[src/rtl/mips_pkg.sv]
// Shared MIPS pipeline definitions: LSU state encoding, alignment mask and
// exception codes also consumed by the CP0 block.
package mips_pkg;

  typedef enum logic [1:0] {
    LSU_IDLE = 2'd0,
    LSU_BUSY = 2'd1,
    LSU_DONE = 2'd2
  } lsu_state_t;

  localparam logic [1:0] WORD_ALIGN_MASK = 2'b11;

  // CP0 Cause.ExcCode values for data-side faults
  localparam logic [4:0] EXC_CODE_ADEL = 5'd4;
  localparam logic [4:0] EXC_CODE_ADES = 5'd5;
  localparam logic [4:0] EXC_CODE_DBE  = 5'd7;

  function automatic logic is_misaligned(input logic [1:0] addr_lo);
    return |(addr_lo & WORD_ALIGN_MASK);
  endfunction

endpackage

[src/rtl/mem_stage_lsu_dmem_bus_fsm.sv]
// Data-memory bus sequencer: req/ack handshake, timeout counter, load-data
// capture and bus-error flag for the MEM stage.
module dmem_bus_fsm
  import mips_pkg::*;
#(
  parameter int unsigned DATA_W  = 32,
  parameter int unsigned TIMEOUT = 16,
  parameter int unsigned CNT_W   = 5
) (
  input  logic              clk,
  input  logic              nrst,
  input  logic              i_mem_op,
  input  logic              i_we,
  input  logic [DATA_W-1:0] i_addr,
  input  logic [DATA_W-1:0] i_wdata,
  input  logic              i_dm_ack,
  input  logic [DATA_W-1:0] i_dm_rdata,
  output logic              o_dm_req,
  output logic              o_dm_we,
  output logic [DATA_W-1:0] o_dm_addr,
  output logic [DATA_W-1:0] o_dm_wdata,
  output logic              o_stall_req,
  output logic [DATA_W-1:0] o_rdata,
  output logic              o_buserr
);

  lsu_state_t        r_state;
  logic [CNT_W-1:0]  r_cnt;
  logic              r_dm_req;
  logic              r_dm_we;
  logic [DATA_W-1:0] r_dm_addr;
  logic [DATA_W-1:0] r_dm_wdata;
  logic [DATA_W-1:0] r_rdata;
  logic              r_buserr;
  logic              w_stall;

  always_ff @(posedge clk or negedge nrst) begin
    if (!nrst) begin
      r_state    <= LSU_IDLE;
      r_cnt      <= '0;
      r_dm_req   <= 1'b0;
      r_dm_we    <= 1'b0;
      r_dm_addr  <= '0;
      r_dm_wdata <= '0;
      r_rdata    <= '0;
      r_buserr   <= 1'b0;
    end else begin
      case (r_state)
        LSU_IDLE: begin
          if (i_mem_op) begin
            r_state    <= LSU_BUSY;
            r_dm_req   <= 1'b1;
            r_dm_we    <= i_we;
            r_dm_addr  <= i_addr;
            r_dm_wdata <= i_wdata;
            r_cnt      <= '0;
          end
        end
        LSU_BUSY: begin
          if (i_dm_ack) begin
            if (!r_dm_we) r_rdata <= i_dm_rdata;
            r_dm_req <= 1'b0;
            r_state  <= LSU_DONE;
          end else if (r_cnt == CNT_W'(TIMEOUT - 1)) begin
            // No ack within TIMEOUT BUSY cycles: abandon and flag the fault
            r_dm_req <= 1'b0;
            r_buserr <= 1'b1;
            r_state  <= LSU_DONE;
          end else begin
            r_cnt <= r_cnt + 1'b1;
          end
        end
        LSU_DONE: begin
          r_buserr <= 1'b0;
          r_state  <= LSU_IDLE;
        end
        default: r_state <= LSU_IDLE;
      endcase
    end
  end

  always_comb begin
    w_stall = 1'b0;
    if (r_state == LSU_BUSY) w_stall = 1'b1;
    else if (r_state == LSU_IDLE && i_mem_op) w_stall = 1'b1;
  end

  assign o_dm_req    = r_dm_req;
  assign o_dm_we     = r_dm_we;
  assign o_dm_addr   = r_dm_addr;
  assign o_dm_wdata  = r_dm_wdata;
  assign o_stall_req = w_stall;
  assign o_rdata     = r_rdata;
  assign o_buserr    = r_buserr;

endmodule

[src/rtl/mem_stage_lsu.sv]
// MIPS MEM stage: branch resolution, misalign/overflow squash, MEM/WB
// passthrough, and data-memory access through dmem_bus_fsm.
module mem_stage_lsu
  import mips_pkg::*;
#(
  parameter int unsigned DATA_W  = 32,
  parameter int unsigned TIMEOUT = 16,
  parameter int unsigned CNT_W   = 5
) (
  input  logic              clk,
  input  logic              nrst,
  input  logic              i_MEM_ctrl_MemRead,
  input  logic              i_MEM_ctrl_MemWrite,
  input  logic              i_MEM_ctrl_Branch,
  input  logic              i_MEM_data_Zero,
  input  logic              i_MEM_data_Overflow,
  input  logic [DATA_W-1:0] i_MEM_data_ALUOut,
  input  logic [DATA_W-1:0] i_MEM_data_RTData,
  input  logic [DATA_W-1:0] i_MEM_data_PCBranch,
  input  logic              i_WB_ctrl_Mem2Reg,
  input  logic              i_WB_ctrl_RegWrite,
  input  logic [4:0]        i_WB_data_RegAddrW,
  output logic              o_dm_req,
  output logic              o_dm_we,
  output logic [DATA_W-1:0] o_dm_addr,
  output logic [DATA_W-1:0] o_dm_wdata,
  input  logic              i_dm_ack,
  input  logic [DATA_W-1:0] i_dm_rdata,
  output logic              o_stall_req,
  output logic              o_pc_src,
  output logic [DATA_W-1:0] o_pc_branch,
  output logic [DATA_W-1:0] o_WB_data_MemData,
  output logic [DATA_W-1:0] o_WB_data_ALUOut,
  output logic              o_WB_ctrl_Mem2Reg,
  output logic              o_WB_ctrl_RegWrite,
  output logic [4:0]        o_WB_data_RegAddrW,
  output logic              o_exc_misalign,
  output logic              o_exc_buserr
);

  logic              w_access;
  logic              w_misalign;
  logic              w_mem_op;
  logic              w_buserr;
  logic [DATA_W-1:0] w_rdata;

  assign w_access   = i_MEM_ctrl_MemRead | i_MEM_ctrl_MemWrite;
  assign w_misalign = w_access & is_misaligned(i_MEM_data_ALUOut[1:0]);
  // Faulting ops retire without touching the bus
  assign w_mem_op   = w_access & ~i_MEM_data_Overflow & ~w_misalign;

  dmem_bus_fsm #(
    .DATA_W  (DATA_W),
    .TIMEOUT (TIMEOUT),
    .CNT_W   (CNT_W)
  ) u_bus (
    .clk         (clk),
    .nrst        (nrst),
    .i_mem_op    (w_mem_op),
    .i_we        (i_MEM_ctrl_MemWrite),
    .i_addr      (i_MEM_data_ALUOut),
    .i_wdata     (i_MEM_data_RTData),
    .i_dm_ack    (i_dm_ack),
    .i_dm_rdata  (i_dm_rdata),
    .o_dm_req    (o_dm_req),
    .o_dm_we     (o_dm_we),
    .o_dm_addr   (o_dm_addr),
    .o_dm_wdata  (o_dm_wdata),
    .o_stall_req (o_stall_req),
    .o_rdata     (w_rdata),
    .o_buserr    (w_buserr)
  );

  assign o_pc_src           = i_MEM_ctrl_Branch & i_MEM_data_Zero;
  assign o_pc_branch        = i_MEM_data_PCBranch;
  assign o_WB_data_MemData  = w_rdata;
  assign o_WB_data_ALUOut   = i_MEM_data_ALUOut;
  assign o_WB_ctrl_Mem2Reg  = i_WB_ctrl_Mem2Reg;
  assign o_WB_ctrl_RegWrite = i_WB_ctrl_RegWrite & ~i_MEM_data_Overflow
                              & ~w_misalign & ~w_buserr;
  assign o_WB_data_RegAddrW = i_WB_data_RegAddrW;
  assign o_exc_misalign     = w_misalign;
  assign o_exc_buserr       = w_buserr;

endmodule

[config.mk]
export PLATFORM = asap7
export DESIGN_NAME = mem_stage_lsu
export DESIGN_NICKNAME = d
export VERILOG_FILES = /design/src/rtl/mips_pkg.sv /design/src/rtl/mem_stage_lsu_dmem_bus_fsm.sv /design/src/rtl/mem_stage_lsu.sv
export SDC_FILE = /design/constraint.sdc
export NUM_CORES = 1
export LEC_CHECK = 0
export ABC_AREA = 1
export BUFFER_PORTS_ARGS = -buffer_cell BUFx2_ASAP7_75t_R
export CORE_ASPECT_RATIO = 1.1
export CORE_UTILIZATION = 52
export CORNER = TC
export CTS_BUF_LIST = BUFx8_ASAP7_75t_R
export CTS_CLUSTER_SIZE = 28
export DETAILED_ROUTE_END_ITERATION = 7
export PLACE_DENSITY = 0.95
export SYNTH_ARGS = -nofsm -noshare
export SYNTH_HDL_FRONTEND = slang
export SYNTH_SLANG_ARGS = --single-unit
[constraint.sdc]
# times in ps, capacitances in fF
create_clock -name clk -period 750 [get_ports clk]
set_clock_uncertainty 20 [all_clocks]
set_input_delay 75 -clock clk [delete_from_list [all_inputs] [get_ports clk]]
set_output_delay 75 -clock clk [all_outputs]
set_load 5 [all_outputs]
After elaboration in Yosys (flattened, before gate mapping)
Cells that the tools add are included.
{"block": "word_totals", "register_bits": 106, "inputBits": 143, "output_inout_bits": 173, "word_cells": 57}
{"block": "classes", "add_sub_neg": 1, "n_eq_ne": 8, "muxes": 17, "bitwise": 12, "n_reduce_logical": 11}
{"operator": "2-to-1 mux 5 bit", "count": 3}
{"operator": "case mux 5 bit (2 select lines)", "count": 1}
{"operator": "AND reduction 3 bit", "count": 3}
{"operator": "AND 1 bit", "count": 7}
{"operator": "2-to-1 mux 1 bit", "count": 7}
{"operator": "2-to-1 mux 2 bit", "count": 3}
{"operator": "adder 5 x 1 -> 5 bit, second input constant", "count": 1}
{"operator": "equality test 5 x 4 -> 1 bit, second input constant", "count": 1}
{"operator": "inequality test 2 x 1 -> 1 bit, second input constant", "count": 2}
{"operator": "inequality test 2 bit, second input constant", "count": 2}
{"operator": "NOT 1 bit", "count": 4}
{"operator": "case mux 1 bit (2 select lines)", "count": 2}
{"operator": "case mux 2 bit (2 select lines)", "count": 1}
{"operator": "AND reduction 2 bit", "count": 2}
{"operator": "AND reduction 4 bit", "count": 1}
{"operator": "nonzero test 2 bit", "count": 2}
{"operator": "inequality test 3 x 2 -> 1 bit, second input constant", "count": 1}
{"operator": "equality test 2 x 1 -> 1 bit, second input constant", "count": 1}
{"operator": "equality test 2 bit, second input constant", "count": 1}
{"operator": "logical NOT 2 bit", "count": 1}
{"operator": "OR reduction 2 bit", "count": 1}
{"operator": "logical AND 1 bit", "count": 1}
{"operator": "OR 1 bit", "count": 1}

Depth between registers and ports, before layout
Gate-level depths: netlist of run 1.
{"block": "logic_depth", "word_depth": 7, "ltp_mapped": 7, "ltp_nobuf": 7}

Hierarchy
Synthesis of run 1 repeated with hierarchy kept, for this count alone.
{"block": "unflattened", "cells_unflattened": 557, "hier_area_um2": 77.653}
{"mod": "dmem_bus_fsm", "instances": 1, "cells_each": 477, "area_each_um2": 71.486}
{"mod": "mem_stage_lsu", "instances": 1, "cells_each": 80, "area_each_um2": 6.167}

Least setup slack after synthesis of run 1
No wires, ideal clock.
{"block": "synth_path", "kind": "input to output", "start": "input i_MEM_data_Overflow", "end": "output o_stall_req", "arrival_ps": 209.5, "required_time_ps": 655.0, "path_slack_ps": 445.5, "path_stages": 6, "n_path_buf": 1, "path_cell_list": "INVx1 > OAI21x1 > INVx1 > NAND3x2 > BUFx2 > OAI21x1"}
{"block": "synth_between", "elab_chain_cells": 6}
{"item": "from (decl)", "line": "mem_stage_lsu.sv:16", "text": "input logic i_MEM_data_Overflow,"}
{"item": "NOT 1 bit", "line": "mem_stage_lsu.sv:50", "text": "assign w_mem_op = w_access & ~i_MEM_data_Overflow & ~w_misalign;"}
{"item": "AND 1 bit (2 in series)", "line": "mem_stage_lsu.sv:50"}
{"item": "logical AND 1 bit", "line": "mem_stage_lsu_dmem_bus_fsm.sv:85", "text": "else if (r_state == LSU_IDLE && i_mem_op) w_stall = 1'b1;"}
{"item": "2-to-1 mux 1 bit", "line": "mem_stage_lsu_dmem_bus_fsm.sv:85"}
{"item": "2-to-1 mux 1 bit", "line": "mem_stage_lsu_dmem_bus_fsm.sv:84", "text": "if (r_state == LSU_BUSY) w_stall = 1'b1;"}
{"item": "to (decl)", "line": "mem_stage_lsu.sv:29", "text": "output logic o_stall_req,"}
No other way between the ends.

Worst setup path in the final report of run 1
{"block": "layout_path", "start": "register u_bus.r_state[0]", "end": "output o_stall_req"}
{"block": "layout_between", "elab_chain_cells": 4, "word_cells_on_any_way": 5, "classes_between": "eq/ne: 1; mux: 2; reduce/logical: 2"}
{"item": "from (decl)", "line": "mem_stage_lsu_dmem_bus_fsm.sv:27", "text": "lsu_state_t r_state;"}
{"item": "from (signal assigned)", "line": "mem_stage_lsu_dmem_bus_fsm.sv:39", "text": "r_state <= LSU_IDLE;"}
{"item": "from (signal assigned)", "line": "mem_stage_lsu_dmem_bus_fsm.sv:51", "text": "r_state <= LSU_BUSY;"}
{"item": "from (signal assigned)", "line": "mem_stage_lsu_dmem_bus_fsm.sv:63", "text": "r_state <= LSU_DONE;"}
{"item": "logical NOT 2 bit", "line": "mem_stage_lsu_dmem_bus_fsm.sv:85"}
{"item": "logical AND 1 bit", "line": "mem_stage_lsu_dmem_bus_fsm.sv:85"}
{"item": "2-to-1 mux 1 bit", "line": "mem_stage_lsu_dmem_bus_fsm.sv:85"}
{"item": "2-to-1 mux 1 bit *", "line": "mem_stage_lsu_dmem_bus_fsm.sv:84"}
Every way passes the cells marked *; elsewhere a longest branch is shown, timed or not.

==> summary.md, run 1 <==
| Metric | Value |
|---|---|
| Starting Density | 0.533 |
| Fin area | 95.1 µm² |
| RSZ-0062 raised after global routing | no |
| Slew headroom | 0.174 |
| CP Launch Type | flip-flop |
| Routed wire per std cell | 1.72 µm |
| Largest buffer count on any clock path | 2 |
| Fin crit share | 0.629 |
| Setup Buffers After CTS | 0 |
| Share of layout cells above drive strength 1 | 0.405 |
| Critical path cell sequence | AND2x4, NAND3x2, OAI21x1, BUFx2 |
| Hold Path Class | input port to async pin |
| ANT nets after route | 0 |
| Clk Latency, worst-skew pair | 55 ps |
| Data arrival, critical path | 377 ps |
| DR vias/cell | 5.78 |
| Fin util | 0.669 |
| Vias | 5264 |
| Diode count | 0 |
| Placed cell count | 895 |
| Die X-Extent | 13.5 µm |
| Clock Pin Slew Worst Setup and Hold Paths | 19 ps |
| IO Port Bufs | 239 |
| Mean post-synth cell area | 0.138 µm² |
| Clock power share | 0.155 |
| Pwr per Cell Area | 7280 mW/mm² |
| Non-Filler Instances | 911 |
| Slew Viols, Final | 0 |
| Outcome | finished clean |
| Layout overhead on the synthesized area | 25.6% |
| Core area | 142 µm² |
| CTS tree | done |
| GRT Util Overall | 0.0968 |
| CP max stage cell | NAND3x2 |
| Cts repair resizes | 0 |
| Clock sink count | 106 |
| DR DRC count | 0 |
| GP Congestion | 0.578 |
| Endpoints failing setup | 0 |
| Die height | 14.7 µm |
| Hold Vio Cnt, Final | 0 |
| Final Worst Setup Slack | 279 ps |
| Peak VDD IR | 0.00210 V |
| Global route total overflow | 0 |
| Worst EP required | 655 ps |
| Post-Syn Instances | 548 |
| Pre-CTS setup slack | 315 ps |
| YS warnings | 1 |
| Sequential power share | 0.400 |
| Fmax | 2120 MHz |
| Comb power frac | 0.446 |
| First-pass GRT wire length | 2430 µm |
| Area after DPL | 92.8 µm² |
| Synth top area cells | DFFASRHQNx1 53%, NAND2x1 8.7%, OA21x2 8.6%, BUFx2 6.9%, INVx1 6.4% |
| Clock period minus final worst setup slack | 472 ps |
| IO Pins | 316 |
| Worst path top cell family by delay | simple AND/OR/NAND/NOR gates |
| CTS Hold Bufs | 0 |
| Worst setup path class | flip-flop to output pin |
| Max_cap viols | 0 |
| Total Wirelength | 1570 µm |
| Crit path from | u_bus.r_state[0]$_DFFE_PN0P_ |
| DRT iter0 DRCs | 165 |
| Die area | 198 µm² |
| Net Sw Power | 0.277 mW |
| TNS Setup | 0 ps |
| Seq/Total Area, Yosys | 0.531 |
| Yosys top cell by area | DFFASRHQNx1 |
| DP HPWL | 1230 µm |
| Crit path buffers/inverters | 1 |
| Largest net degree at the start of global routing | 86 |
| CTS H-tree lvls | 3 |
| Largest stage delay on the critical path | 111 ps |
| Fin nets | 957 |
| Slew @ Worst Pin | 264 ps |
| Post-synth top area share | 0.531 |
| Library cells used by synthesis | 25 |
| Drt pass-1 iters | 4 |
| RR Startpoint | u_bus.r_state[0]$_DFFE_PN0P_ |
| Sw frac | 0.400 |
| CTS buffer count | 9 |
| LEAKAGE | 62.2 nW |
| Row cnt | 46 |
| Yosys reg bits | 106 |
| Internal Power | 0.416 mW |
| CP max FO | 52 |
| CP Capture Type | output pin |
| Vias in the first global route | 5090 |
| Post-Syn Area | 75.7 µm² |
| Clock root cell | BUFx8 |
[synthesized netlist by cell type]
| library cell | count |
|---|---|
| AND4x1 | 1 |
| NAND3x2 | 1 |
| NOR3x1 | 1 |
| NAND2x1 | 75 |
| BUFx3 | 9 |
| AND2x2 | 5 |
| TIEHIx1 | 1 |
| BUFx4f | 2 |
| NOR2x2 | 2 |
| NAND3x1 | 2 |
| BUFx12f | 3 |
| OAI21x1 | 5 |
| INVx1 | 110 |
| AND2x4 | 1 |
| NAND2x2 | 1 |
| OR3x1 | 1 |
| BUFx6f | 6 |
| BUFx2 | 72 |
| AOI21x1 | 4 |
| OA21x2 | 64 |
| DFFASRHQNx1 | 106 |
| INVx2 | 1 |
| NOR2x1 | 38 |
| AO21x1 | 34 |
| AND3x1 | 3 |
[worst paths after layout]
| kind | endpoint | slack (ps) | cells past startpoint |
|---|---|---|---|
| setup / recovery | o_stall_req | 279 | 4 |
| hold / removal | u_bus.o_dm_wdata[18]$_DFFE_PN0P_ | 10 | 1 |
| setup reg to reg | u_bus.o_dm_addr[29]$_DFFE_PN0P_ | 308 | 4 |
| hold reg to reg | u_bus.r_cnt[4]$_DFFE_PN0P_ | 36 | 1 |
| max in group asynchronous | u_bus.o_dm_addr[19]$_DFFE_PN0P_ | 552 | 2 |
| min in group clk | u_bus.o_rdata[20]$_DFFE_PN0P_ | 19 | 2 |
[per-stage QoR]
| stage | power (mW) | hold slack [ps] |
|---|---|---|
| after floorplan | 0.512 | 33.6 |
| final | 0.693 | 9.65 |
| after global routing | 0.715 | 12.1 |
| after CTS | 0.696 | 17.8 |
| after global placement | 0.585 | 35.9 |
| after detailed placement | 0.590 | 36.6 |
[state kept, by name (all words and copies together), names as in the netlist]
register          flops
u_bus.o_dm_we         1
u_bus.o_buserr        1
u_bus.o_rdata        32
u_bus.r_state         2
u_bus.o_dm_req        1
u_bus.r_cnt           5
u_bus.o_dm_addr      32
u_bus.o_dm_wdata     32
[cell usage in the layout (no fill, tap or decap), drive strengths merged]
master / instances
AND2: 6
AND3: 3
AND4: 1
AO21: 34
AOI21: 4
BUF: 253
DFFASRHQN: 106
INV: 116
NAND2: 76
NAND3: 3
NOR2: 40
NOR3: 1
OA21: 64
OAI21: 5
OR3: 1
TIEHI: 106
[power groups by stage]
stage | registers (mW) | logic [mW] | clock network, mW
floorplan | 0.275 | 0.236 | 0
global placement | 0.279 | 0.306 | 0
detailed placement | 0.280 | 0.309 | 0
CTS | 0.277 | 0.310 | 0.109
global route | 0.280 | 0.321 | 0.114
finish | 0.277 | 0.309 | 0.107
[area by class of cell]
class	instances	area, µm²
tie	106	4.64
timing repair buffer	242	17.8
clock inverter	5	0.350
multi-input combinational	238	22.7
sequential	106	40.2
tap	92	2.68
clock buffer	11	1.92
inverter	111	4.87
fill	714	47.1
[cell families (layout without fill, tap and decap cells)]
kind of cell | Yosys count | in the layout | synth area share
AO/OA/AOI/OAI | 107 | 107 | 0.139
buffers and inverters | 203 | 369 | 0.169
flip-flops | 106 | 106 | 0.531
other | 1 | 106 | 0.000578
AND/OR/NAND/NOR | 131 | 131 | 0.160
[per-layer routing]
layer	global-route usage	wire (µm)
M7	0	0
M6	0.00627	9
M4	0.0431	196
M5	0.0529	142
M2	0.198	507
M3	0.183	714
Note: power is estimated with default switching activity, not from simulation.
==> run 2: changes to the inputs <==
--- a/config.mk
+++ b/config.mk
@@ -8,12 +8,12 @@
 export ABC_AREA = 1
 export BUFFER_PORTS_ARGS = -buffer_cell BUFx2_ASAP7_75t_R
 export CORE_ASPECT_RATIO = 1.1
-export CORE_UTILIZATION = 52
+export CORE_UTILIZATION = 43
 export CORNER = TC
 export CTS_BUF_LIST = BUFx8_ASAP7_75t_R
 export CTS_CLUSTER_SIZE = 28
 export DETAILED_ROUTE_END_ITERATION = 7
-export PLACE_DENSITY = 0.95
+export PLACE_DENSITY = 0.86
 export SYNTH_ARGS = -nofsm -noshare
 export SYNTH_HDL_FRONTEND = slang
 export SYNTH_SLANG_ARGS = --single-unit
==> constraint.sdc (replaced) <==
# times in ps, capacitances in fF
create_clock -name clk -period 400 [get_ports clk]
set_clock_uncertainty 20 [all_clocks]
set_input_delay 40 -clock clk [delete_from_list [all_inputs] [get_ports clk]]
set_output_delay 40 -clock clk [all_outputs]
set_load 5 [all_outputs]
==> run 2 against run 1 <==
Net effect: sequential share of layout area decreased by 3.7 points; sequential cell count unchanged; via count grew 9.4%; critical path type unchanged; first-iteration DRC count is 34% lower; critical endpoint unchanged; cell count rose by 13%; design area grew 9.6%; core utilization fell by 6.8 points; hold slack got worse by 6.8 ps.
==> summary.md, run 2 (synthesis results as in run 1) <==
| Metric | Value |
|---|---|
| GP Congestion | 0.574 (-0.61%) |
| CTS buffer count | 9 (unchanged) |
| Die area | 233 µm² (+18%) |
| Peak VDD IR | 0.00279 V (+33%) |
| IO Port Bufs | 239 (unchanged) |
| Commonest cells after routing, fill and taps aside | 348 x BUFx2, 113 x INVx1, 106 x DFFASRHQNx1, 106 x TIEHIx1, 75 x NAND2x1 |
| CTS tree | done |
| CP max FO | 16 (-69%) |
| Worst EP required | 340 ps (-315 ps) |
| DR DRC count | 0 (unchanged) |
| CTS H-tree lvls | 3 (unchanged) |
| CP Capture Type | output pin |
| Endpoints failing setup | 0 (unchanged) |
| Die height | 15.9 µm (+8.6%) |
| Slew headroom | 0.520 (+0.346) |
| GRT Util Overall | 0.0894 (-0.00740) |
| Total Wirelength | 1700 µm (+8.3%) |
| Hold Vio Cnt, Final | 0 (unchanged) |
| Clock period minus final worst setup slack | 346 ps |
| Clock root cell | BUFx8 |
| LEAKAGE | 72.0 nW (+16%) |
| Setup Buffers After CTS | 0 (unchanged) |
| IO Pins | 316 (unchanged) |
| Layout overhead on the synthesized area | 37.6% |
| Vias in the first global route | 5685 (+12%) |
| Final hold slack | 2.83 ps (-6.82 ps) |
| Diode count | 0 (unchanged) |
| Clk Latency, worst-skew pair | 55 ps (about the same) |
| Row cnt | 51 (+11%) |
| Largest buffer count on any clock path | 2 (unchanged) |
| Die X-Extent | 14.7 µm (+8.5%) |
| Fin crit share | 0.864 |
| TNS Setup | 0 ps (unchanged) |
| Global route total overflow | 0 (unchanged) |
| Slew @ Worst Pin | 154 ps (-111 ps) |
| M4 WL | 217 µm (+11%) |
| Pwr Total | 1.31 mW (+89%) |
| Slew Viols, Final | 0 (unchanged) |
| Core area | 173 µm² (+22%) |
| Largest stage delay on the critical path | 89 ps (-21 ps) |
| DRT iter0 DRCs | 109 (-34%) |
| Fmax | 2890 MHz |
| Routed wire per std cell | 1.65 µm (-4.5%) |
| Fin nets | 1069 (+12%) |
| Critical path cell sequence | AND2x4, NAND3x2, OAI21x1, BUFx2 |
| WL M2 | 533 µm (+5.1%) |
| Non-Filler Instances | 1033 (+13%) |
| CTS Hold Bufs | 104 (+104) |
| DR vias/cell | 5.57 (-3.6%) |
| Clock sink count | 106 (unchanged) |
| Drt pass-1 iters | 3 (-1) |
| CP max stage cell | DFFASRHQNx1 |
| Fin area | 104 µm² (+9.6%) |
| ANT nets after route | 0 (unchanged) |
| WL M3 | 789 µm (+11%) |
| Worst setup path class | flip-flop to output pin |
| First-pass GRT wire length | 2670 µm (+9.9%) |
| Area of the multi-input gates | 22.7 µm² (unchanged) |
| CP Launch Type | flip-flop |
| Vias | 5757 (+9.4%) |
| Data arrival, critical path | 286 ps (-91 ps) |
| Cts repair resizes | 0 (unchanged) |
| FF+latch area | 40.2 µm² (unchanged) |
| Hold Path Class | input port to flip-flop |
| Outcome | finished clean |
| Starting Density | 0.437 (-0.0955) |
| RSZ-0062 raised after global routing | no |
| Commonest non-fill, non-tap cell in the layout | BUFx2 |
| Clock Pin Slew Worst Setup and Hold Paths | 18 ps (about the same) |
| Area after DPL | 94.1 µm² (+1.4%) |
| Largest net degree at the start of global routing | 65 (-24%) |
| Max_cap viols | 0 (unchanged) |
| Share of layout cells above drive strength 1 | 0.475 (+0.0694) |
| Fill count | 839 (+18%) |
| Pwr per Cell Area | 12600 mW/mm² (+72%) |
| Placed cell count | 907 (+1.3%) |
| DP HPWL | 1200 µm (-2.3%) |
==> run 2: path summary, 6_finish.rpt <==
kind                            depth (start not counted)                               to  slack (ps)                         start
worst max-delay path                                    4                      o_stall_req          54  u_bus.r_state[0]$_DFFE_PN0P_
worst min-delay path                                    3    u_bus.o_rdata[28]$_DFFE_PN0P_           3                i_dm_rdata[28]
worst max register to register                          4  u_bus.o_dm_wdata[6]$_DFFE_PN0P_          66  u_bus.r_state[0]$_DFFE_PN0P_
worst min register to register                          1       u_bus.r_cnt[4]$_DFFE_PN0P_          36    u_bus.r_cnt[4]$_DFFE_PN0P_
max in group asynchronous                               4    u_bus.o_rdata[26]$_DFFE_PN0P_         285                          nrst
min in group asynchronous                               4       u_bus.r_cnt[3]$_DFFE_PN0P_          15                          nrst
==> run 2: critical path, delay by kind of cell, from the launching register on <==
kind / cells / cell delay [ps]
flops: 1 / 89
buf+inv: 1 / 32
simple gates: 2 / 86
compound gates: 1 / 21
==> run 2: report_power, final <==
group          internal [mW]  switching (mW)  total [mW]
registers              0.441          0.0785       0.519
logic                  0.257           0.346       0.603
clock network         0.0883          0.0987       0.187
==> run 2: cell type report <==
class,count,area share
clock buffers,10,0.0168
inverters,111,0.0467
well taps,102,0.0286
multi-input cells,238,0.218
flip-flops and latches,106,0.386
clock inverters,6,0.00294
tie cells,106,0.0445
repair buffers,354,0.257
==> run 2: metal layers <==
| layer | global-route usage | up-vias |
|---|---|---|
| M1 | - | 2209 |
| M2 | 0.177 | 2926 |
| M3 | 0.178 | 405 |
| M4 | 0.0346 | 189 |
| M5 | 0.0491 | 26 |
| M6 | 0.00495 | 2 |
| M7 | 0 | - |
==> run 2: through the flow <==
stage | util | setup slack, ps
floorplan | - | 136
global placement | 0.543 | 90.1
detailed placement | 0.543 | 86.7
CTS | 0.599 | 49.6
global route | 0.601 | 42.4
finish | 0.601 | 54.3
==> run 3: changes to the inputs <==
==> constraint.sdc (replaced) <==
# times in ps, capacitances in fF
create_clock -name clk -period 400 [get_ports clk]
set_clock_uncertainty 20 [all_clocks]
set_input_delay 100 -clock clk [delete_from_list [all_inputs] [get_ports clk]]
set_output_delay 100 -clock clk [all_outputs]
set_load 5 [all_outputs]
==> run 3 against run 2 <==
Net effect: the flow now finishes with violations (setup timing); design area down 7.2%; die area unchanged; fmax down 17%; clock-buffer cell count unchanged.
==> summary.md, run 3 (synthesis results as in run 1) <==
| Metric | Value |
|---|---|
| Setup Buffers After CTS | 0 (unchanged) |
| Data arrival, critical path | 434 ps (+148 ps) |
| Vias in the first global route | 4963 (-13%) |
| CTS H-tree lvls | 3 (unchanged) |
| DR vias/cell | 5.69 (+2.2%) |
| Cts repair resizes | 0 (unchanged) |
| Fin util | 0.558 (-0.0433) |
| CP Capture Type | flip-flop |
| Area after DPL | 93.7 µm² (-0.46%) |
| IO Port Bufs | 239 (unchanged) |
| Fill count | 887 (+5.7%) |
| Row cnt | 51 (unchanged) |
| Largest net degree at the start of global routing | 136 (+110%) |
| CP max FO | 114 (+98) |
| Diode count | 0 (unchanged) |
| DR DRC count | 0 (unchanged) |
| RSZ-0062 raised after global routing | no |
| Worst path top cell family by delay | simple AND/OR/NAND/NOR gates |
| Layout overhead on the synthesized area | 27.7% |
| LEAKAGE | 65.0 nW (-9.7%) |
| Drt pass-1 iters | 4 (+1) |
| Final Worst Setup Slack | -17.5 ps (-71.8 ps) |
| Core area | 173 µm² (unchanged) |
| Critical path cell sequence | AND2x4, NAND3x2, BUFx24, BUFx24, NAND2x1, OA21x2 |
| ANT nets after route | 0 (unchanged) |
| Fin area | 96.7 µm² (-7.2%) |
| Pwr Total | 1.30 mW (-0.43%) |
| Fin crit share | 1.04 (+0.180) |
| CP max stage cell | DFFASRHQNx1 |
| Peak VDD IR | 0.00395 V (+42%) |
| GRT Util Overall | 0.0778 (-0.0116) |
| Fmax | 2400 MHz (-17%) |
| Clock Pin Slew Worst Setup and Hold Paths | 19 ps (about the same) |
| Largest buffer count on any clock path | 2 (unchanged) |
| Clock sink count | 106 (unchanged) |
| Crit path buffers/inverters | 2 (+1) |
| Routed wire per std cell | 1.63 µm (-1.2%) |
| Pwr per Cell Area | 13500 mW/mm² (+7.3%) |
| CTS tree | done |
| DRT iter0 DRCs | 111 (+1.8%) |
| Slew Viols, Final | 0 (unchanged) |
| Worst setup path class | flip-flop to flip-flop |
| Clock root cell | BUFx8 |
| TNS Setup | -210 ps (-210 ps) |
| Outcome | finished with violations |
| CTS buffer count | 9 (unchanged) |
| Max_cap viols | 0 (unchanged) |
| Pre-CTS setup slack | 49.9 ps (-36.8 ps) |
| CP Launch Type | flip-flop |
| First-pass GRT wire length | 2330 µm (-12%) |
| Endpoints failing setup | 19 (+19) |
| DP HPWL | 1170 µm (-2.6%) |
| Clock period minus final worst setup slack | 418 ps (+71.8 ps) |
| Clk Latency, worst-skew pair | 54 ps (about the same) |
| Starting Density | 0.437 (unchanged) |
| Die area | 233 µm² (unchanged) |
| Share of layout cells above drive strength 1 | 0.408 (-0.0667) |
| Failing checks | setup timing |
| Commonest non-fill, non-tap cell in the layout | BUFx2 |
| Total Wirelength | 1500 µm (-12%) |
| Commonest cells after routing, fill and taps aside | 238 x BUFx2, 110 x INVx1, 106 x DFFASRHQNx1, 106 x TIEHIx1, 75 x NAND2x1 |
| Most frequent CP cell | BUFx24 |
| Slew headroom | 0.0469 (-0.473) |
| Global route total overflow | 0 (unchanged) |
| Vias | 5256 (-8.7%) |
| Hold Path Class | input port to async pin |
| IO Pins | 316 (unchanged) |
| GP Congestion | 0.571 (-0.45%) |
| Slew @ Worst Pin | 305 ps (+151 ps) |
| Largest stage delay on the critical path | 89 ps (about the same) |
| CTS Hold Bufs | 0 (-100%) |
| Fin nets | 959 (-10%) |
| Worst EP required | 416 ps (+76 ps) |
| Die X-Extent | 14.7 µm (unchanged) |
| Die height | 15.9 µm (unchanged) |
| Hold Vio Cnt, Final | 0 (unchanged) |
## run 3: cell types whose count changed in the layout (fill, tap and decap cells not counted)
cell          change
BUFx2           -110
INVx1             -3
INVx2             -3
INVx4             +3
BUFx6f            -2
INVx5             +2
BUFx10            +1
BUFx3             +1
CKINVDCx6p67      +1
## run 3: layout make-up
| cell class | count | area [µm²] | share of cell area |
|---|---|---|---|
| clock buffer | 10 | 1.75 | 0.0181 |
| timing repair buffer | 244 | 18.7 | 0.194 |
| inverter | 111 | 4.87 | 0.0504 |
| multi-input combinational | 238 | 22.7 | 0.235 |
| clock inverter | 6 | 0.816 | 0.00845 |
| sequential | 106 | 40.2 | 0.416 |
| tap | 102 | 2.97 | 0.0308 |
| tie | 106 | 4.64 | 0.0480 |
## run 3: power by group
| group | internal [mW] | switching [mW] |
|---|---|---|
| sequential | 0.440 | 0.0768 |
| clock | 0.0944 | 0.113 |
| combinational | 0.244 | 0.335 |
## run 3: path summary, 6_finish.rpt
| path | startpoint | endpoint | slack, ps | depth (start not counted) |
|---|---|---|---|---|
| max in group asynchronous | nrst | u_bus.o_dm_addr[14]$_DFFE_PN0P_ | 224 | 2 |
| max | u_bus.r_state[0]$_DFFE_PN0P_ | u_bus.o_dm_wdata[19]$_DFFE_PN0P_ | -18 | 6 |
| min reg2reg | u_bus.r_cnt[4]$_DFFE_PN0P_ | u_bus.r_cnt[4]$_DFFE_PN0P_ | 37 | 1 |
| min | nrst | u_bus.o_dm_wdata[22]$_DFFE_PN0P_ | 33 | 1 |
| max reg2reg | u_bus.r_state[0]$_DFFE_PN0P_ | u_bus.o_dm_wdata[19]$_DFFE_PN0P_ | -18 | 6 |
| min in group clk | u_bus.r_cnt[4]$_DFFE_PN0P_ | u_bus.r_cnt[4]$_DFFE_PN0P_ | 37 | 1 |
## run 3: metal layers
layer  vias up  track usage  wire length (µm)
M3         402        0.140               646
M7           -            0                 0
M2        2659        0.165               500
M6           0      0.00495                 8
M4         182       0.0341               199
M1        1989            -                 -
M5          24       0.0467               147
## run 3: stage by stage
stage / hold slack [ps] / std cells
final: 33.0 / 923
after CTS: 34.4 / 922
after global routing: 30.9 / 923
after detailed placement: 36.1 / 906
after global placement: 35.8 / 906
after floorplan: 33.6 / 653
